===== src/rtl/reorder_buffer_pkg.sv =====
// -----------------------------------------------------------------------------
// reorder_buffer_pkg
// Shared types and constants for the reorder buffer slice:
//   ROB_DEPTH          - number of in-flight entries (8)
//   lc3b_word          - 16-bit datapath word
//   lc3b_ext_reg       - extended register index; REGISTER_PC means "no GPR write"
//   lc3b_rob_id        - 4-bit entry id; ids 0-7 are real, REORDER_ID_INVALID = 8
//   rob_ptr_t          - 3-bit circular head/tail pointer
//   lc3b_rob_entry     - per-entry bookkeeping record
// -----------------------------------------------------------------------------
package reorder_buffer_pkg;

  localparam int ROB_DEPTH = 8;

  typedef logic [15:0] lc3b_word;
  typedef logic [3:0]  lc3b_ext_reg;
  typedef logic [3:0]  lc3b_rob_id;
  typedef logic [2:0]  rob_ptr_t;

  localparam lc3b_ext_reg REGISTER_PC        = 4'd8;
  localparam lc3b_rob_id  REORDER_ID_INVALID = 4'd8;

  typedef struct packed {
    logic        valid;
    logic        done;
    logic        mispredict;
    lc3b_ext_reg dest;
    lc3b_word    value;
    lc3b_word    target;
  } lc3b_rob_entry;

endpackage


===== src/rtl/reorder_buffer_if.sv =====
// -----------------------------------------------------------------------------
// reorder_buffer_if
// Bundles every non-clock/reset signal of the reorder buffer.
//   dispatch : alloc_req, alloc_dest, alloc_is_branch -> alloc_ready, alloc_id
//   CDB      : cdb_valid, cdb_id, cdb_value, cdb_mispredict, cdb_target
//   regfile  : rf_load_value/rf_value/rf_dest_value (value port),
//              rf_load_rob/rf_rob_in/rf_dest_rob (tag port), flush
//   PC       : pc_load, pc_target
//   status   : count (occupancy 0-8)
// slave  = the reorder buffer itself, master = the surrounding pipeline.
// -----------------------------------------------------------------------------
interface reorder_buffer_if;
  import reorder_buffer_pkg::*;

  logic        alloc_req;
  lc3b_ext_reg alloc_dest;
  logic        alloc_is_branch;
  logic        alloc_ready;
  lc3b_rob_id  alloc_id;

  logic        cdb_valid;
  lc3b_rob_id  cdb_id;
  lc3b_word    cdb_value;
  logic        cdb_mispredict;
  lc3b_word    cdb_target;

  logic        rf_load_value;
  lc3b_word    rf_value;
  lc3b_ext_reg rf_dest_value;
  logic        rf_load_rob;
  lc3b_rob_id  rf_rob_in;
  lc3b_ext_reg rf_dest_rob;
  logic        flush;

  logic        pc_load;
  lc3b_word    pc_target;
  logic [3:0]  count;

  modport slave (
    input  alloc_req, alloc_dest, alloc_is_branch,
    input  cdb_valid, cdb_id, cdb_value, cdb_mispredict, cdb_target,
    output alloc_ready, alloc_id,
    output rf_load_value, rf_value, rf_dest_value,
    output rf_load_rob, rf_rob_in, rf_dest_rob, flush,
    output pc_load, pc_target, count
  );

  modport master (
    output alloc_req, alloc_dest, alloc_is_branch,
    output cdb_valid, cdb_id, cdb_value, cdb_mispredict, cdb_target,
    input  alloc_ready, alloc_id,
    input  rf_load_value, rf_value, rf_dest_value,
    input  rf_load_rob, rf_rob_in, rf_dest_rob, flush,
    input  pc_load, pc_target, count
  );

endinterface


===== src/rtl/reorder_buffer_retag_search.sv =====
// -----------------------------------------------------------------------------
// rob_retag_search
// Combinational search for the youngest valid entry younger than the head
// whose destination equals match_dest.
//   en         in  enable (committing a GPR write)
//   head       in  current head pointer (oldest entry, excluded from search)
//   valid      in  per-entry valid bits
//   dest       in  per-entry destination registers
//   match_dest in  destination being committed
//   hit        out a younger matching entry exists
//   id         out id of the youngest match (REORDER_ID_INVALID when no hit)
// -----------------------------------------------------------------------------
module rob_retag_search
  import reorder_buffer_pkg::*;
(
  input  logic                 en,
  input  rob_ptr_t             head,
  input  logic [ROB_DEPTH-1:0] valid,
  input  lc3b_ext_reg          dest [ROB_DEPTH],
  input  lc3b_ext_reg          match_dest,
  output logic                 hit,
  output lc3b_rob_id           id
);

  rob_ptr_t idx;
  logic     match;

  // Walk from head+1 toward the tail; the last match seen is the youngest.
  // Valid entries are contiguous from head, so valid alone bounds the window.
  always_comb begin
    hit   = 1'b0;
    id    = REORDER_ID_INVALID;
    idx   = 3'd0;
    match = 1'b0;
    for (int k = 1; k < ROB_DEPTH; k++) begin
      idx   = head + rob_ptr_t'(k);
      match = en & valid[idx] & (dest[idx] == match_dest);
      hit   = hit | match;
      id    = match ? {1'b0, idx} : id;
    end
  end

endmodule


===== src/rtl/reorder_buffer.sv =====
// -----------------------------------------------------------------------------
// reorder_buffer
// 8-entry in-order-retire reorder buffer for the LC-3b pipeline.
//   clk   in  rising-edge clock
//   reset in  synchronous active-high reset (drives flush while high)
//   bus   reorder_buffer_if.slave - dispatch, CDB, regfile, PC and status
// Entries are allocated at tail, completed out of order by the CDB, and
// retired one per cycle from head. A mispredicted branch retiring flushes
// everything. When a committed value write would clear a tag still owned by
// a younger entry, the tag port re-installs the youngest owner's tag.
// -----------------------------------------------------------------------------
module reorder_buffer
  import reorder_buffer_pkg::*;
(
  input  logic            clk,
  input  logic            reset,
  reorder_buffer_if.slave bus
);

  lc3b_rob_entry entries_q [ROB_DEPTH];
  lc3b_rob_entry entries_d [ROB_DEPTH];
  rob_ptr_t      head_q, head_d;
  rob_ptr_t      tail_q, tail_d;
  logic [3:0]    count_q, count_d;

  lc3b_rob_entry        head_e;
  logic                 commit_s;
  logic                 mispredict_commit_s;
  logic                 flush_s;
  logic                 value_write_s;
  logic                 retag_en_s;
  logic                 retag_hit_s;
  lc3b_rob_id           retag_id_s;
  logic                 alloc_ready_s;
  logic                 alloc_fire_s;
  logic                 cdb_accept_s;
  logic [ROB_DEPTH-1:0] valid_vec_s;
  lc3b_ext_reg          dest_vec_s [ROB_DEPTH];

  // Commit / flush decode from the registered head entry.
  always_comb begin
    head_e              = entries_q[head_q];
    commit_s            = ~reset & head_e.valid & head_e.done;
    mispredict_commit_s = commit_s & head_e.mispredict;
    flush_s             = reset | mispredict_commit_s;
    value_write_s       = commit_s & (head_e.dest != REGISTER_PC);
    retag_en_s          = value_write_s & ~flush_s;
  end

  // Flatten the entry fields the retag search needs.
  always_comb begin
    for (int i = 0; i < ROB_DEPTH; i++) begin
      valid_vec_s[i] = entries_q[i].valid;
      dest_vec_s[i]  = entries_q[i].dest;
    end
  end

  rob_retag_search u_retag (
    .en         (retag_en_s),
    .head       (head_q),
    .valid      (valid_vec_s),
    .dest       (dest_vec_s),
    .match_dest (head_e.dest),
    .hit        (retag_hit_s),
    .id         (retag_id_s)
  );

  // Dispatch acceptance and CDB qualification. Full uses the registered
  // count, so a same-cycle commit never frees a slot for dispatch.
  always_comb begin
    alloc_ready_s = ~flush_s & ~retag_hit_s & (count_q < 4'd8);
    alloc_fire_s  = bus.alloc_req & alloc_ready_s;
    cdb_accept_s  = bus.cdb_valid & ~flush_s & ~bus.cdb_id[3]
                  & entries_q[bus.cdb_id[2:0]].valid
                  & ~entries_q[bus.cdb_id[2:0]].done;
  end

  // Next-state for entries, pointers and occupancy.
  always_comb begin
    entries_d = entries_q;
    head_d    = head_q;
    tail_d    = tail_q;
    count_d   = count_q;
    if (flush_s) begin
      for (int i = 0; i < ROB_DEPTH; i++) begin
        entries_d[i] = '0;
      end
      head_d  = 3'd0;
      tail_d  = 3'd0;
      count_d = 4'd0;
    end else begin
      if (cdb_accept_s) begin
        entries_d[bus.cdb_id[2:0]].done       = 1'b1;
        entries_d[bus.cdb_id[2:0]].value      = bus.cdb_value;
        entries_d[bus.cdb_id[2:0]].mispredict = bus.cdb_mispredict;
        entries_d[bus.cdb_id[2:0]].target     = bus.cdb_target;
      end else begin
        entries_d[bus.cdb_id[2:0]] = entries_q[bus.cdb_id[2:0]];
      end
      if (commit_s) begin
        entries_d[head_q].valid = 1'b0;
        head_d                  = head_q + 3'd1;
      end else begin
        head_d = head_q;
      end
      if (alloc_fire_s) begin
        entries_d[tail_q] = '{valid: 1'b1, done: 1'b0, mispredict: 1'b0,
                              dest: bus.alloc_dest, value: 16'h0000,
                              target: 16'h0000};
        tail_d            = tail_q + 3'd1;
      end else begin
        tail_d = tail_q;
      end
      count_d = count_q + {3'd0, alloc_fire_s} - {3'd0, commit_s};
    end
  end

  // State registers with synchronous reset.
  always_ff @(posedge clk) begin
    if (reset) begin
      for (int i = 0; i < ROB_DEPTH; i++) begin
        entries_q[i] <= '0;
      end
      head_q  <= 3'd0;
      tail_q  <= 3'd0;
      count_q <= 4'd0;
    end else begin
      entries_q <= entries_d;
      head_q    <= head_d;
      tail_q    <= tail_d;
      count_q   <= count_d;
    end
  end

  // Output drive; retag owns the tag port over dispatch.
  always_comb begin
    bus.alloc_ready   = alloc_ready_s;
    bus.alloc_id      = reset ? 4'd0 : {1'b0, tail_q};
    bus.rf_load_value = value_write_s;
    bus.rf_value      = value_write_s ? head_e.value : 16'h0000;
    bus.rf_dest_value = value_write_s ? head_e.dest : 4'd0;
    bus.flush         = flush_s;
    bus.pc_load       = mispredict_commit_s;
    bus.pc_target     = mispredict_commit_s ? head_e.target : 16'h0000;
    bus.count         = reset ? 4'd0 : count_q;
    if (retag_hit_s) begin
      bus.rf_load_rob = 1'b1;
      bus.rf_rob_in   = retag_id_s;
      bus.rf_dest_rob = head_e.dest;
    end else if (alloc_fire_s) begin
      bus.rf_load_rob = 1'b1;
      bus.rf_rob_in   = {1'b0, tail_q};
      bus.rf_dest_rob = bus.alloc_dest;
    end else begin
      bus.rf_load_rob = 1'b0;
      bus.rf_rob_in   = 4'd0;
      bus.rf_dest_rob = 4'd0;
    end
  end

endmodule


===== src/flat_wrapper.sv =====
// flat-port wrapper written by rule: the top's interface ports become plain ports
module reorder_buffer_flat import reorder_buffer_pkg::*;
  (clk, reset, bus_alloc_req, bus_alloc_dest, bus_alloc_is_branch, bus_cdb_valid, bus_cdb_id, bus_cdb_value, bus_cdb_mispredict, bus_cdb_target, bus_alloc_ready, bus_alloc_id, bus_rf_load_value, bus_rf_value, bus_rf_dest_value, bus_rf_load_rob, bus_rf_rob_in, bus_rf_dest_rob, bus_flush, bus_pc_load, bus_pc_target, bus_count);
  reorder_buffer_if bus_i ();
  input  logic clk;
  input  logic reset;
  input wire logic [$bits(bus_i.alloc_req)-1:0] bus_alloc_req;
  input wire logic [$bits(bus_i.alloc_dest)-1:0] bus_alloc_dest;
  input wire logic [$bits(bus_i.alloc_is_branch)-1:0] bus_alloc_is_branch;
  input wire logic [$bits(bus_i.cdb_valid)-1:0] bus_cdb_valid;
  input wire logic [$bits(bus_i.cdb_id)-1:0] bus_cdb_id;
  input wire logic [$bits(bus_i.cdb_value)-1:0] bus_cdb_value;
  input wire logic [$bits(bus_i.cdb_mispredict)-1:0] bus_cdb_mispredict;
  input wire logic [$bits(bus_i.cdb_target)-1:0] bus_cdb_target;
  output wire logic [$bits(bus_i.alloc_ready)-1:0] bus_alloc_ready;
  output wire logic [$bits(bus_i.alloc_id)-1:0] bus_alloc_id;
  output wire logic [$bits(bus_i.rf_load_value)-1:0] bus_rf_load_value;
  output wire logic [$bits(bus_i.rf_value)-1:0] bus_rf_value;
  output wire logic [$bits(bus_i.rf_dest_value)-1:0] bus_rf_dest_value;
  output wire logic [$bits(bus_i.rf_load_rob)-1:0] bus_rf_load_rob;
  output wire logic [$bits(bus_i.rf_rob_in)-1:0] bus_rf_rob_in;
  output wire logic [$bits(bus_i.rf_dest_rob)-1:0] bus_rf_dest_rob;
  output wire logic [$bits(bus_i.flush)-1:0] bus_flush;
  output wire logic [$bits(bus_i.pc_load)-1:0] bus_pc_load;
  output wire logic [$bits(bus_i.pc_target)-1:0] bus_pc_target;
  output wire logic [$bits(bus_i.count)-1:0] bus_count;
  assign bus_i.alloc_req = bus_alloc_req;
  assign bus_i.alloc_dest = bus_alloc_dest;
  assign bus_i.alloc_is_branch = bus_alloc_is_branch;
  assign bus_i.cdb_valid = bus_cdb_valid;
  assign bus_i.cdb_id = bus_cdb_id;
  assign bus_i.cdb_value = bus_cdb_value;
  assign bus_i.cdb_mispredict = bus_cdb_mispredict;
  assign bus_i.cdb_target = bus_cdb_target;
  assign bus_alloc_ready = bus_i.alloc_ready;
  assign bus_alloc_id = bus_i.alloc_id;
  assign bus_rf_load_value = bus_i.rf_load_value;
  assign bus_rf_value = bus_i.rf_value;
  assign bus_rf_dest_value = bus_i.rf_dest_value;
  assign bus_rf_load_rob = bus_i.rf_load_rob;
  assign bus_rf_rob_in = bus_i.rf_rob_in;
  assign bus_rf_dest_rob = bus_i.rf_dest_rob;
  assign bus_flush = bus_i.flush;
  assign bus_pc_load = bus_i.pc_load;
  assign bus_pc_target = bus_i.pc_target;
  assign bus_count = bus_i.count;
  reorder_buffer u_core (.clk(clk), .reset(reset), .bus(bus_i));
endmodule

===== config.mk =====
export PLATFORM = ihp-sg13g2
export DESIGN_NAME = reorder_buffer_flat
export DESIGN_NICKNAME = d
export VERILOG_FILES = /design/src/rtl/reorder_buffer_pkg.sv /design/src/rtl/reorder_buffer_if.sv /design/src/rtl/reorder_buffer_retag_search.sv /design/src/rtl/reorder_buffer.sv /design/src/flat_wrapper.sv
export SDC_FILE = /design/constraint.sdc
export NUM_CORES = 1
export LEC_CHECK = 0
export BUFFER_PORTS_ARGS = -buffer_cell sg13g2_buf_2
export CAP_MARGIN = 20
export CORE_MARGIN = 20
export CORE_UTILIZATION = 57
export CTS_BUF_LIST = sg13g2_buf_4 sg13g2_buf_8
export CTS_CLUSTER_SIZE = 7
export DETAILED_ROUTE_END_ITERATION = 10
export PLACE_DENSITY = 0.8
export RECOVER_POWER = 100
export SLEW_MARGIN = 30
export SYNTH_ARGS = -nofsm -noshare
export SYNTH_HDL_FRONTEND = slang
export SYNTH_HIERARCHICAL = 1
export SYNTH_SLANG_ARGS = --single-unit
export TNS_END_PERCENT = 5

===== constraint.sdc =====
create_clock -name clk -period 3.2 [get_ports clk]
set_input_delay 0.48 -clock clk [delete_from_list [all_inputs] [get_ports clk]]
set_output_delay 0.48 -clock clk [all_outputs]
set_load 0.03 [all_outputs]

== Word level (Yosys, flattened, before mapping) ==
Cells that the tools add are included.
Word-level totals
  register bits after elaboration: 322
  input bits: 46
  word-level logic and storage cells: 227
Cells by class
  add/sub/neg operators: 10
  magnitude comparators: 21
  equality and inequality tests: 8
  mux-type cells: 85
  bitwise operators: 48
  reductions and logical operators: 4
Operator list (count)
  312-bit bitwise mux: 7
  312-bit two-way mux: 5
  39-bit demux with 3-bit select: 7
  39-bit two-way mux: 7
  39-bit binary-select mux with 3-bit select: 2
  4-bit two-way mux: 26
  4-bit binary-select mux with 3-bit select: 7
  16-bit two-way mux: 3
  4-bit >= comparator (second input constant): 10
  3-bit NOT with 4-bit output: 10
  38-bit two-way mux: 1
  37-bit two-way mux: 1
  32-bit two-way mux: 1
  4-bit equality test: 7
  3-bit by 4-bit < comparator with 1-bit output (second input constant): 7
  1-bit AND: 26
  1-bit binary-select mux with 3-bit select: 7
  3-bit adder (second input constant): 4
  4-bit by 1-bit < comparator with 1-bit output (second input constant): 3
  1-bit two-way mux: 9
  1-bit bitwise OR: 7
  3-bit by 1-bit adder with 3-bit output (second input constant): 2
  3-bit by 2-bit adder with 3-bit output (second input constant): 2
  3-bit two-way mux: 2
  other kinds (7): 13

== Depth between registers and ports, before layout ==
Gate-level depths: netlist of run 1.
  word-level depth: 24
  mapped depth: 32
  mapped depth without buffers: 19

== Hierarchy ==
Netlist of run 1, hierarchy kept.
Modules (own cells, without submodules)
  reorder_buffer: instances 1, cells each 2021, area each 35041.3 um^2
  rob_retag_search: instances 1, cells each 262, area each 3991.4 um^2

== Worst setup path after synthesis of run 1 ==
OpenSTA, ideal clock, no wires.
  path type: register to output
  start: register u_core.head_q[0]
  end: output bus_rf_dest_rob[0]
  arrival: 3007 ps
  data required time: 2720 ps
  setup slack: -287 ps
  cell stages (with the launch flop): 28
  buffers on the path: 11
  cells stage by stage: dfrbpq_1 buf_8 buf_16 buf_4 mux2_1 a221oi_1 a21oi_1 a21oi_1 a21o_1 buf_4 buf_4 nor2_1 buf_1 nor2b_1 and4_1 buf_2 nor2_1 nand2b_1 nor3_1 inv_1 buf_4 nor2_1 and2_1 buf_1 buf_8 nand3_1 buf_4 o21ai_1
Between the ends
  longest elaborated chain between the ends: 24
  elaborated cells between the ends (all ways): 94
  those cells by class: add/sub (7); eq/ne (8); mux (40); bitwise (39)
Ends and longest elaborated chain
  from (decl): line reorder_buffer.sv:22  | rob_ptr_t head_q, head_d;
  from (signal assigned): line reorder_buffer.sv:124  | head_q <= 3'd0;
  from (signal assigned): line reorder_buffer.sv:129  | head_q <= head_d;
  3-bit NOT with 4-bit output (not written as such) (*): line reorder_buffer.sv:42  | head_e = entries_q[head_q];
  39-bit binary-select mux with 3-bit select (*): line reorder_buffer.sv:42
  39-bit two-way mux (not written as such) (*) (2 in series): line reorder_buffer.sv:42
  1-bit AND (2 in series): line reorder_buffer.sv:43  | commit_s = ~reset & head_e.valid & head_e.done;
  1-bit AND: line reorder_buffer.sv:44  | mispredict_commit_s = commit_s & head_e.mispredict;
  1-bit bitwise OR: line reorder_buffer.sv:45  | flush_s = reset | mispredict_commit_s;
  1-bit NOT: line reorder_buffer.sv:47  | retag_en_s = value_write_s & ~flush_s;
  1-bit AND (*): line reorder_buffer.sv:47
  named net u_core.retag_en_s: line reorder_buffer.sv:31  | logic retag_en_s;
  [2 not listed]
  1-bit bitwise OR (5 in series): line reorder_buffer_retag_search.sv:38  | hit = hit | match;
  1-bit bitwise OR (*): line reorder_buffer_retag_search.sv:38
  named net u_core.retag_hit_s: line reorder_buffer.sv:32  | logic retag_hit_s;
  1-bit NOT: line reorder_buffer.sv:71  | alloc_ready_s = ~flush_s & ~retag_hit_s & (count_q < 4'd8);
  1-bit AND (2 in series): line reorder_buffer.sv:71
  1-bit AND: line reorder_buffer.sv:72  | alloc_fire_s = bus.alloc_req & alloc_ready_s;
  4-bit two-way mux: line reorder_buffer.sv:150  | end else if (alloc_fire_s) begin
  4-bit two-way mux (*): line reorder_buffer.sv:146  | if (retag_hit_s) begin
  to (decl): line flat_wrapper.sv:22  | output wire logic [$bits(bus_i.rf_dest_rob)-1:0] bus_rf_dest_rob;
Mark *: on every way through the listed nets, which the timed path passes. The rest lies on a longest branch. The select of a mux whose other input is x is not followed.

== Worst setup path after layout of run 1 ==
  start: register u_core.head_q[0]
  end: output bus_rf_rob_in[1]
Between the ends
  elaborated cells between the ends (all ways): 101
  those cells by class: add/sub (7); eq/ne (8); mux (47); bitwise (39)
RTL lines
  3-bit NOT with 4-bit output (not written as such) (*): line reorder_buffer.sv:42
  39-bit binary-select mux with 3-bit select (*): line reorder_buffer.sv:42
  39-bit two-way mux (not written as such) (*) (2 in series): line reorder_buffer.sv:42
  1-bit AND (2 in series): line reorder_buffer.sv:43
  1-bit AND: line reorder_buffer.sv:44
  1-bit bitwise OR: line reorder_buffer.sv:45
  1-bit NOT: line reorder_buffer.sv:47
  1-bit AND (*): line reorder_buffer.sv:47
  named net u_core.retag_en_s: line reorder_buffer.sv:31
  1-bit AND (2 in series): line reorder_buffer_retag_search.sv:37  | match = en & valid[idx] & (dest[idx] == match_dest);
  4-bit two-way mux (6 in series): line reorder_buffer_retag_search.sv:39  | id = match ? {1'b0, idx} : id;
  4-bit two-way mux (*): line reorder_buffer_retag_search.sv:39
  named net u_core.retag_id_s[1]: line reorder_buffer.sv:33  | lc3b_rob_id retag_id_s;
  4-bit two-way mux (*): line reorder_buffer.sv:146
  to (decl): line flat_wrapper.sv:21  | output wire logic [$bits(bus_i.rf_rob_in)-1:0] bus_rf_rob_in;
Marks and branches as above.

==> results of run 1 <==
==> state kept, by name, summed over array words and instances, names as in the netlist <==
name and flops:
u_core/count_q 4, u_core/dest_vec_s 32, u_core/entries_q 280, u_core/head_q 3, u_core/tail_q 3
==> layer usage <==
metal   vias to the layer above  track usage (%)
Metal1                     9523                -
Metal5                        -           0.0152
Metal2                     9788             34.8
Metal3                     1513             21.3
Metal4                       45             1.41
==> report_power, final <==
group,internal (mW),switching [mW]
Sequential,5.47,0.0163
Combinational,0.121,0.301
Clock,1.32,1.07
==> worst min path at each step <==
stage,depth (start not counted),slack (ns),startpoint,end
after floorplan,2,0.28,u_core/entries_q[109]$_SDFF_PP0_,u_core/entries_q[109]$_SDFF_PP0_
after global placement,2,0.29,u_core/entries_q[177]$_SDFF_PP0_,u_core/entries_q[177]$_SDFF_PP0_
after detailed placement,2,0.29,u_core/entries_q[182]$_SDFF_PP0_,u_core/entries_q[182]$_SDFF_PP0_
after CTS,2,0.30,u_core/entries_q[182]$_SDFF_PP0_,u_core/entries_q[182]$_SDFF_PP0_
after global routing,2,0.32,u_core/entries_q[127]$_SDFF_PP0_,u_core/entries_q[127]$_SDFF_PP0_
final,2,0.30,u_core/entries_q[23]$_SDFF_PP0_,u_core/entries_q[23]$_SDFF_PP0_
==> logic make-up (layout without fill, tap and decap cells) <==
group / after synthesis / count (layout) / synth area share, %
AO/OA/AOI/OAI: 755 / 755 / 19.6
XOR/XNOR: 37 / 37 / 1.38
buffers and inverters: 366 / 655 / 12.4
flip-flops: 322 / 322 / 40.4
multiplexers: 187 / 187 / 11.4
other: 2 / 323 / 0.0372
AND/OR/NAND/NOR: 614 / 614 / 14.8
==> worst max-delay path, delay by kind of cell, from the launching register on <==
kind / cells / cell delay (ns)
buffers and inverters: 9 / 0.90
DFF: 1 / 0.26
and+or+nand+nor: 8 / 0.76
AOI/OAI and AO/OA: 6 / 0.64
==> cells in the mapped netlist, drive strengths merged, types with 9 or more instances <==
cell	count	share of area (%)
a21o	18	0.59
a21oi	345	9.3
a221oi	24	0.89
a22oi	60	1.7
and2	33	0.77
buf	332	12
dfrbpq	322	40
inv	34	0.50
mux2	134	6.2
mux4	53	5.2
nand2	123	2.3
nand2b	21	0.49
nand3	138	3.2
nand3b	11	0.36
nand4	169	4.7
nor2	49	0.94
nor2b	26	0.62
nor3	13	0.32
nor4	9	0.39
o21ai	308	7.2
xnor2	24	0.89
xor2	13	0.48
==> area by class of cell <==
cell class	instances	area share, %
Inverter	34	0.469
Clock inverter	9	0.114
Tie cell	323	5.45
Timing Repair Buffer	555	11.1
Clock buffer	57	3.13
Multi-Input combinational cell	1593	43.1
Sequential cell	322	36.7
==> metrics by stage <==
| stage | power [mW] | utilization (%) |
|---|---|---|
| 5_1_grt | 8.44 | 64.0 |
| 4_1_cts | 8.25 | 63.5 |
| 3_5_place_dp | 5.93 | 60.7 |
| 2_1_floorplan | 5.85 | - |
| 6_report | 8.30 | 64.0 |
| 3_3_place_gp | 5.92 | 60.7 |
==> timing repair <==
item / 4_1_cts / 5_1_grt
hold endpoints to repair: 0 / 0
endpoints found under the setup margin: 12 / 195
setup buffers: 48 / 18
gates resized for setup: 46 / 47
hold buffers: 0 / 0
pin swaps: 21 / 23
==> results.toml, run 1 <==
[global_routing]
grt_max_degree = 9
grt_pass1_vias = 19900
gr-total-overflow = 0
grt_pass1_wl_um = 149000
grtUsageTotal_pct = 14.0
antenna_found_initial = 0

[detailed_routing]
post-route-drc-count = 0
metal4_length_um = 11000
vias = 20900
routed.top_layer = "Metal5"
first_iter_violations = 2201
wl_metal2_um = 46200
ant_nets = 0
metal3_wirelength_um = 42900
viasPerCell = 7.21
wl_per_cell_um = 34.7
drtPass1Iterations = 8
routed_wl_um = 101000

[synthesis]
netlist_instances = 2283
ys_ff_latch = 322
yosysUniqueCellTypes = 40
synth-main-ff-cell = "dfrbpq_1"
synth_area_per_cell_um2 = 17.1
yosys_warnings = 5
syn_area_um2 = 39000
yosysSeqAreaShare_pct = 40.4

[clock_tree]
cts_tree = "built"
h-tree-depth = 3
clockBufferDepth = 3
cts.sinks = 322
clk_pin_slew_ns = 0.03
numCtsBuffers = 55
clock_latency_ns = 0.31
cts_root_buf = "buf_8"

[finish]
drive_gt1_share_pct = 13.5
stdcell_area_um2 = 43000
final_cell_mix = "buf_1, tiehi, dfrbpq_1, o21ai_1, a21oi_1"
area_growth_pct = 10.1
fin_cells = 2893
layout.nets = 2930
fill_cells = 3297
diodes = 0
multi_input_area_um2 = 18500
register_area_um2 = 15800
final_common_cell = "buf_1"

[setup_path]
cp_slowest_stage_delay_ns = 0.26
r2r_start = "u_core/head_q[0]$_SDFFE_PP0P_"
r2r_slack_ns = 0.11
critPathMaxFanout = 7
reg2reg_depth = 28
crit_type = "register to output pin"
crit_start = "u_core/head_q[0]$_SDFFE_PP0P_"
path_cells = "buf_8, buf_8, nor2b_2, a221oi_1, buf_2, buf_2, and2_1, a221oi_1, nor2_2, inv_2, nor2_2, buf_2, nand4_1, nor3_2, buf_2, buf_1, nor2_1, a21o_1, a22oi_1, a221oi_1, nand2_1, o21ai_1, buf_2"
cp-end-kind = "output pin"
start_kind = "register"
r2r_end = "u_core/entries_q[125]$_SDFF_PP0_"
cp-endpoint = "bus_rf_rob_in[1]"
critPathRequiredTime_ns = 2.72
crit_slowest_cell = "dfrbpq_2"
cp_common_cell = "buf_2"
crit_arrival_ns = 2.88

[timing]
rsz0062_at_grt = "true"
drv_fanout = 0
fin_crit_sh_pct = 105
finClkSkew_ns = 0.0166
setup_viol = 8
max_freq_ghz = 0.298
period_needed_ns = 3.36
holdWs_ns = 0.304
slew_viol_final = 0
worst_slew_pin_slew_ns = 0.463
hold_viol_final = 0
slew_headroom_pct = 81.5
finalWorstSetupSlack_ns = -0.155
setup_tns_ns = -0.689

[placed_design]
dpl-instance-area_um2 = 40700
place.gp.congestion = 0.505
port_buffers = 100
pre_cts_ws_ns = -0.144
dpl.hpwl_um = 74500
dp_cells = 2762

[pwr]
peakVddDrop_uv = 4320
power_density_nw_per_um2 = 193
p_leak_nw = 1730

[min_path]
holdCritPathClass = "register to register"

[status]
outcome = "complete, but fails checks"
violations = "negative setup slack"

[floorplan]
nWellTaps = 0
die_w_um = 302
core_area_um2 = 67100
start_util_pct = 58.2
rows = 68
die_y_um = 302
num_io_pins = 103
dieArea_um2 = 91000

[run]
max_cap_violations = 0
Power figures use the tool's default switching activity.
==> run 2, diff against run 1 <==
--- a/config.mk
+++ b/config.mk
@@ -9,7 +9,7 @@
 export CAP_MARGIN = 20
 export CORE_MARGIN = 20
 export CORE_UTILIZATION = 57
-export CTS_BUF_LIST = sg13g2_buf_4 sg13g2_buf_8
+export CTS_BUF_LIST = sg13g2_buf_2
 export CTS_CLUSTER_SIZE = 7
 export DETAILED_ROUTE_END_ITERATION = 10
 export PLACE_DENSITY = 0.8
==> results.toml, run 2 (synthesis results as in run 1) <==
[status]
outcome = "complete, but fails checks"
violations = "max-fanout violations, negative setup slack"

[timing]
period_needed_ns = 3.59
fin_crit_sh_pct = 112
setup_tns_ns = -3.01
rsz0062_at_grt = "true"
max_freq_ghz = 0.278
setup_viol = 10
slew_headroom_pct = 81.4
finClkSkew_ns = 0.0389
finalWorstSetupSlack_ns = -0.391
drv_fanout = 1
hold_viol_final = 0
worst_slew_pin_slew_ns = 0.466
holdWs_ns = 0.152
slew_viol_final = 0

[setup_path]
crit_arrival_ns = 3.11
r2r_slack_ns = 0.15
crit_family = "buffers and inverters"
path_cells = "buf_8, buf_16, buf_2, buf_4, buf_4, mux2_1, mux2_1, and2_1, a22oi_1, nor4_2, buf_1, nor2_2, nand2_2, nor3_2, inv_2, nor2_2, and2_2, nand3_1, buf_8, o21ai_1, buf_2"
r2r_start = "u_core/head_q[0]$_SDFFE_PP0P_"
critPathMaxFanout = 8
crit_slowest_cell = "dfrbpq_2"
critPathRequiredTime_ns = 2.72
path_depth = 21
cp_slowest_stage_delay_ns = 0.24
path_buf_inv = 9
cp-end-kind = "output pin"
reg2reg_depth = 28
crit_type = "register to output pin"
start_kind = "register"
r2r_end = "u_core/entries_q[132]$_SDFF_PP0_"

[pwr]
power.switching_mw = 1.40
fin_total_pwr_mw = 7.59
clkPwrFrac_pct = 22.7
swShare_pct = 18.5
p_leak_nw = 1720
intPower_mw = 6.19
power.share.combinational_pct = 5.6
seq_power_share_pct = 71.7
peakVddDrop_uv = 5150
power_density_nw_per_um2 = 178

[placed_design]
place.gp.congestion = 0.505
pre_cts_ws_ns = -0.144
dpl.hpwl_um = 74500
port_buffers = 100
dp_cells = 2762
dpl-instance-area_um2 = 40700

[clock_tree]
clk_pin_slew_ns = 0.06
numCtsBuffers = 92
h-tree-depth = 4
cts_root_buf = "buf_2"
clockBufferDepth = 3
clock_latency_ns = 0.56
cts_tree = "built"
cts_hold_buf = 0
cts.sinks = 322

[finish]
final_util_pct = 63.6
final_cell_mix = "buf_1, tiehi, dfrbpq_1, o21ai_1, a21oi_1"
area_growth_pct = 9.33
top_register = "u_core/entries_q"
diodes = 0
drive_gt1_share_pct = 14.5
fin_cells = 2958
multi_input_area_um2 = 18500
stdcell_area_um2 = 42700
layout.nets = 2957
largest_reg_flops = 280
final_common_cell = "buf_1"
register_area_um2 = 15800
fill_cells = 3375

[floorplan]
dieArea_um2 = 91000
num_io_pins = 103
die_w_um = 302
core_area_um2 = 67100
rows = 68
die_y_um = 302
start_util_pct = 58.2
nWellTaps = 0

[global_routing]
gr-total-overflow = 0
grtUsageTotal_pct = 14.1
grt_max_degree = 17
grt_pass1_vias = 20000
grt_pass1_wl_um = 150000
antenna_found_initial = 1

[detailed_routing]
first_iter_violations = 2248
post-route-drc-count = 0
viasPerCell = 7.13
drtPass1Iterations = 5
routed_wl_um = 101000
vias = 21100
wl_per_cell_um = 34.1
ant_nets = 0

[min_path]
hold_path_depth = 3
hold_end = "u_core/entries_q[130]$_SDFF_PP0_"
hold_start = "bus_cdb_target[13]"
holdCritPathClass = "input port to register"

[run]
max_cap_violations = 0
==> run 2: worst max-delay path by stage <==
stage                                  startpoint            endpoint
floorplan           u_core/head_q[0]$_SDFFE_PP0P_  bus_rf_dest_rob[0]
global placement    u_core/head_q[0]$_SDFFE_PP0P_  bus_rf_dest_rob[1]
detailed placement  u_core/head_q[0]$_SDFFE_PP0P_    bus_rf_rob_in[2]
CTS                 u_core/head_q[0]$_SDFFE_PP0P_    bus_rf_rob_in[2]
global route        u_core/head_q[0]$_SDFFE_PP0P_    bus_rf_rob_in[1]
finish              u_core/head_q[0]$_SDFFE_PP0P_    bus_rf_rob_in[1]
==> run 2: what timing repair did <==
action                     4_1_cts  5_1_grt
pin swaps                       21       22
setup buffers                   40       17
setup endpoints to repair       28      237
resized for setup               45       50
==> run 2: power by group through the flow <==
stage / clock network [mW] / logic, mW / registers, mW
after CTS: 1.67 / 0.399 / 5.45
after detailed placement: 0 / 0.391 / 5.54
after global routing: 1.86 / 0.458 / 5.44
after global placement: 0 / 0.383 / 5.54
final: 1.72 / 0.426 / 5.45
after floorplan: 0 / 0.321 / 5.53
==> run 2: worst min-delay path, stage by stage <==
cell and delay, ns:
buf_2 0.10, nand3_1 0.05, a21oi_1 0.05
==> run 2: layer usage <==
metal | routed length, µm | part of all wire (%) | global-route usage [%]
Metal2 | 46100 | 46 | 35.1
Metal5 | 414 | 0.41 | 0.0380
Metal4 | 11300 | 11 | 1.40
Metal3 | 43000 | 43 | 21.4
==> run 2: cell type report <==
cell class / count / area share (%)
Sequential cell: 322 / 37.0
Multi-Input combinational cell: 1593 / 43.4
Clock buffer: 97 / 2.06
Inverter: 34 / 0.476
Timing Repair Buffer: 545 / 11.1
Clock inverter: 44 / 0.582
Tie cell: 323 / 5.49
==> run 3, diff against run 2 <==
--- a/config.mk
+++ b/config.mk
@@ -14,6 +14,7 @@
 export DETAILED_ROUTE_END_ITERATION = 10
 export PLACE_DENSITY = 0.8
 export RECOVER_POWER = 100
+export SETUP_SLACK_MARGIN = 0.3
 export SLEW_MARGIN = 30
 export SYNTH_ARGS = -nofsm -noshare
 export SYNTH_HDL_FRONTEND = slang
==> results.toml, run 3 (synthesis results as in run 1) <==
[status]
outcome = "complete, but fails checks"
violations = "max-fanout violations, negative setup slack"

[global_routing]
grtUsageTotal_pct = 14.3
grt_max_degree = 17
grt_pass1_wl_um = 151000
gr-total-overflow = 0
antenna_found_initial = 0
grt_pass1_vias = 20200

[detailed_routing]
first_iter_violations = 2020
wl_metal2_um = 47400
post-route-drc-count = 0
vias = 21000
metal3_wirelength_um = 43600
viasPerCell = 7.06
routed_wl_um = 101000
wl_per_cell_um = 34.1
metal4_length_um = 10100
drtPass1Iterations = 6
ant_nets = 0

[timing]
worst_slew_pin_slew_ns = 0.802
rsz0062_at_grt = "true"
finalWorstSetupSlack_ns = -0.334
fin_crit_sh_pct = 110
max_freq_ghz = 0.283
slew_viol_final = 0
period_needed_ns = 3.53
setup_viol = 102
setup_tns_ns = -11.31
drv_fanout = 1
finClkSkew_ns = 0.0671
hold_viol_final = 0
slew_headroom_pct = 68.0

[pwr]
intPower_mw = 6.22
swShare_pct = 18.8
power.switching_mw = 1.44
peakVddDrop_uv = 3940
p_leak_nw = 1690
power_density_nw_per_um2 = 176
clkPwrFrac_pct = 23.0
seq_power_share_pct = 71.1
power.share.combinational_pct = 5.8

[clock_tree]
h-tree-depth = 4
cts_root_buf = "buf_2"
cts.sinks = 322
cts_hold_buf = 0
cts_tree = "built"
clk_pin_slew_ns = 0.07
numCtsBuffers = 97
clock_latency_ns = 0.58
clockBufferDepth = 3

[finish]
top_register = "u_core/entries_q"
final_util_pct = 64.6
drive_gt1_share_pct = 17.3
final_common_cell = "tiehi"
area_growth_pct = 11.2
layout.nets = 2972
largest_reg_flops = 280
final_cell_mix = "tiehi, buf_1, dfrbpq_1, o21ai_1, buf_2"
fin_cells = 2973
diodes = 0

[setup_path]
cp-end-kind = "output pin"
critPathRequiredTime_ns = 2.72
r2r_start = "u_core/head_q[0]$_SDFFE_PP0P_"
critPathMaxFanout = 7
crit_type = "register to output pin"
start_kind = "register"
crit_arrival_ns = 3.05
crit_start = "u_core/head_q[0]$_SDFFE_PP0P_"

[floorplan]
nWellTaps = 0
die_w_um = 302
die_y_um = 302
start_util_pct = 58.2
num_io_pins = 103
dieArea_um2 = 91000
core_area_um2 = 67100
rows = 68

[run]
max_cap_violations = 0

[placed_design]
dp_cells = 2776
pre_cts_ws_ns = -0.0898
place.gp.congestion = 0.499
dpl.hpwl_um = 75300
port_buffers = 100

[min_path]
holdCritPathClass = "input port to register"
hold_start = "bus_cdb_target[9]"
-- run 3: cell types whose count changed in the layout (fill, tap and decap cells not counted), moves of 9 or more --
cell	delta
a21oi_1	-34
a21oi_2	+34
buf_1	-36
buf_8	+20
buf_4	+9
buf_2	+17
-- run 3: power by group through the flow --
| stage | logic (mW) | clock network [mW] | registers [mW] |
|---|---|---|---|
| 6_report | 0.447 | 1.76 | 5.45 |
| 2_1_floorplan | 0.324 | 0 | 5.53 |
| 5_1_grt | 0.478 | 1.92 | 5.44 |
| 3_3_place_gp | 0.401 | 0 | 5.54 |
| 3_5_place_dp | 0.409 | 0 | 5.54 |
| 4_1_cts | 0.424 | 1.71 | 5.45 |
-- run 3: layout make-up --
| class | instances | area (µm²) |
|---|---|---|
| flip-flops and latches | 322 | 15800 |
| repair buffers | 555 | 5210 |
| fillers | 3349 | 23700 |
| inverters | 34 | 203 |
| clock buffers | 97 | 880 |
| multi-input cells | 1593 | 18700 |
| clock inverters | 49 | 283 |
| tie cells | 323 | 2340 |
-- run 3: what timing repair did --
action,in CTS,in global routing
setup endpoints to repair,343,356
pin swaps,19,5
resized for setup,82,97
hold endpoints to repair,0,0
setup buffers,50,1
-- run 3: worst max-delay path, stage by stage (launching register included) --
cell and delay (ns):
dfrbpq_2 0.27, buf_2 0.15, nor2_2 0.08, a221oi_1 0.30, and2_1 0.16, a221oi_1 0.07, nor2_2 0.10, inv_2 0.05
nor2_2 0.14, nor2b_1 0.16, and4_1 0.20, nor2_2 0.06, nand2b_1 0.07, buf_1 0.07, buf_1 0.06, buf_1 0.06
buf_1 0.06, buf_1 0.07, mux2_1 0.16, nand2_2 0.04, o21ai_1 0.06, buf_2 0.13
-- run 3: metal layers --
layer	up-vias	share of wire, %	global-route usage [%]
Metal5	-	0.35	0.118
Metal4	36	10	1.46
Metal3	1433	43	22.0
Metal2	9888	47	34.9
Metal1	9624	-	-
-- run 3: through the flow --
stage	cell area [µm²]	hold slack [ns]	power (mW)
floorplan	41600	0.276	5.86
global placement	41000	0.286	5.94
detailed placement	41000	0.296	5.95
CTS	42900	0.139	7.59
global route	43400	0.0666	7.84
finish	43400	0.160	7.66
-- run 3: worst paths after layout --
check | to | slack, ns | cells after the start
hold reg to reg | u_core/entries_q[178]$_SDFF_PP0_ | 0.31 | 2
hold / removal | u_core/entries_q[243]$_SDFF_PP0_ | 0.16 | 3
setup / recovery | bus_rf_rob_in[2] | -0.33 | 21
setup reg to reg | u_core/entries_q[25]$_SDFF_PP0_ | -0.16 | 22
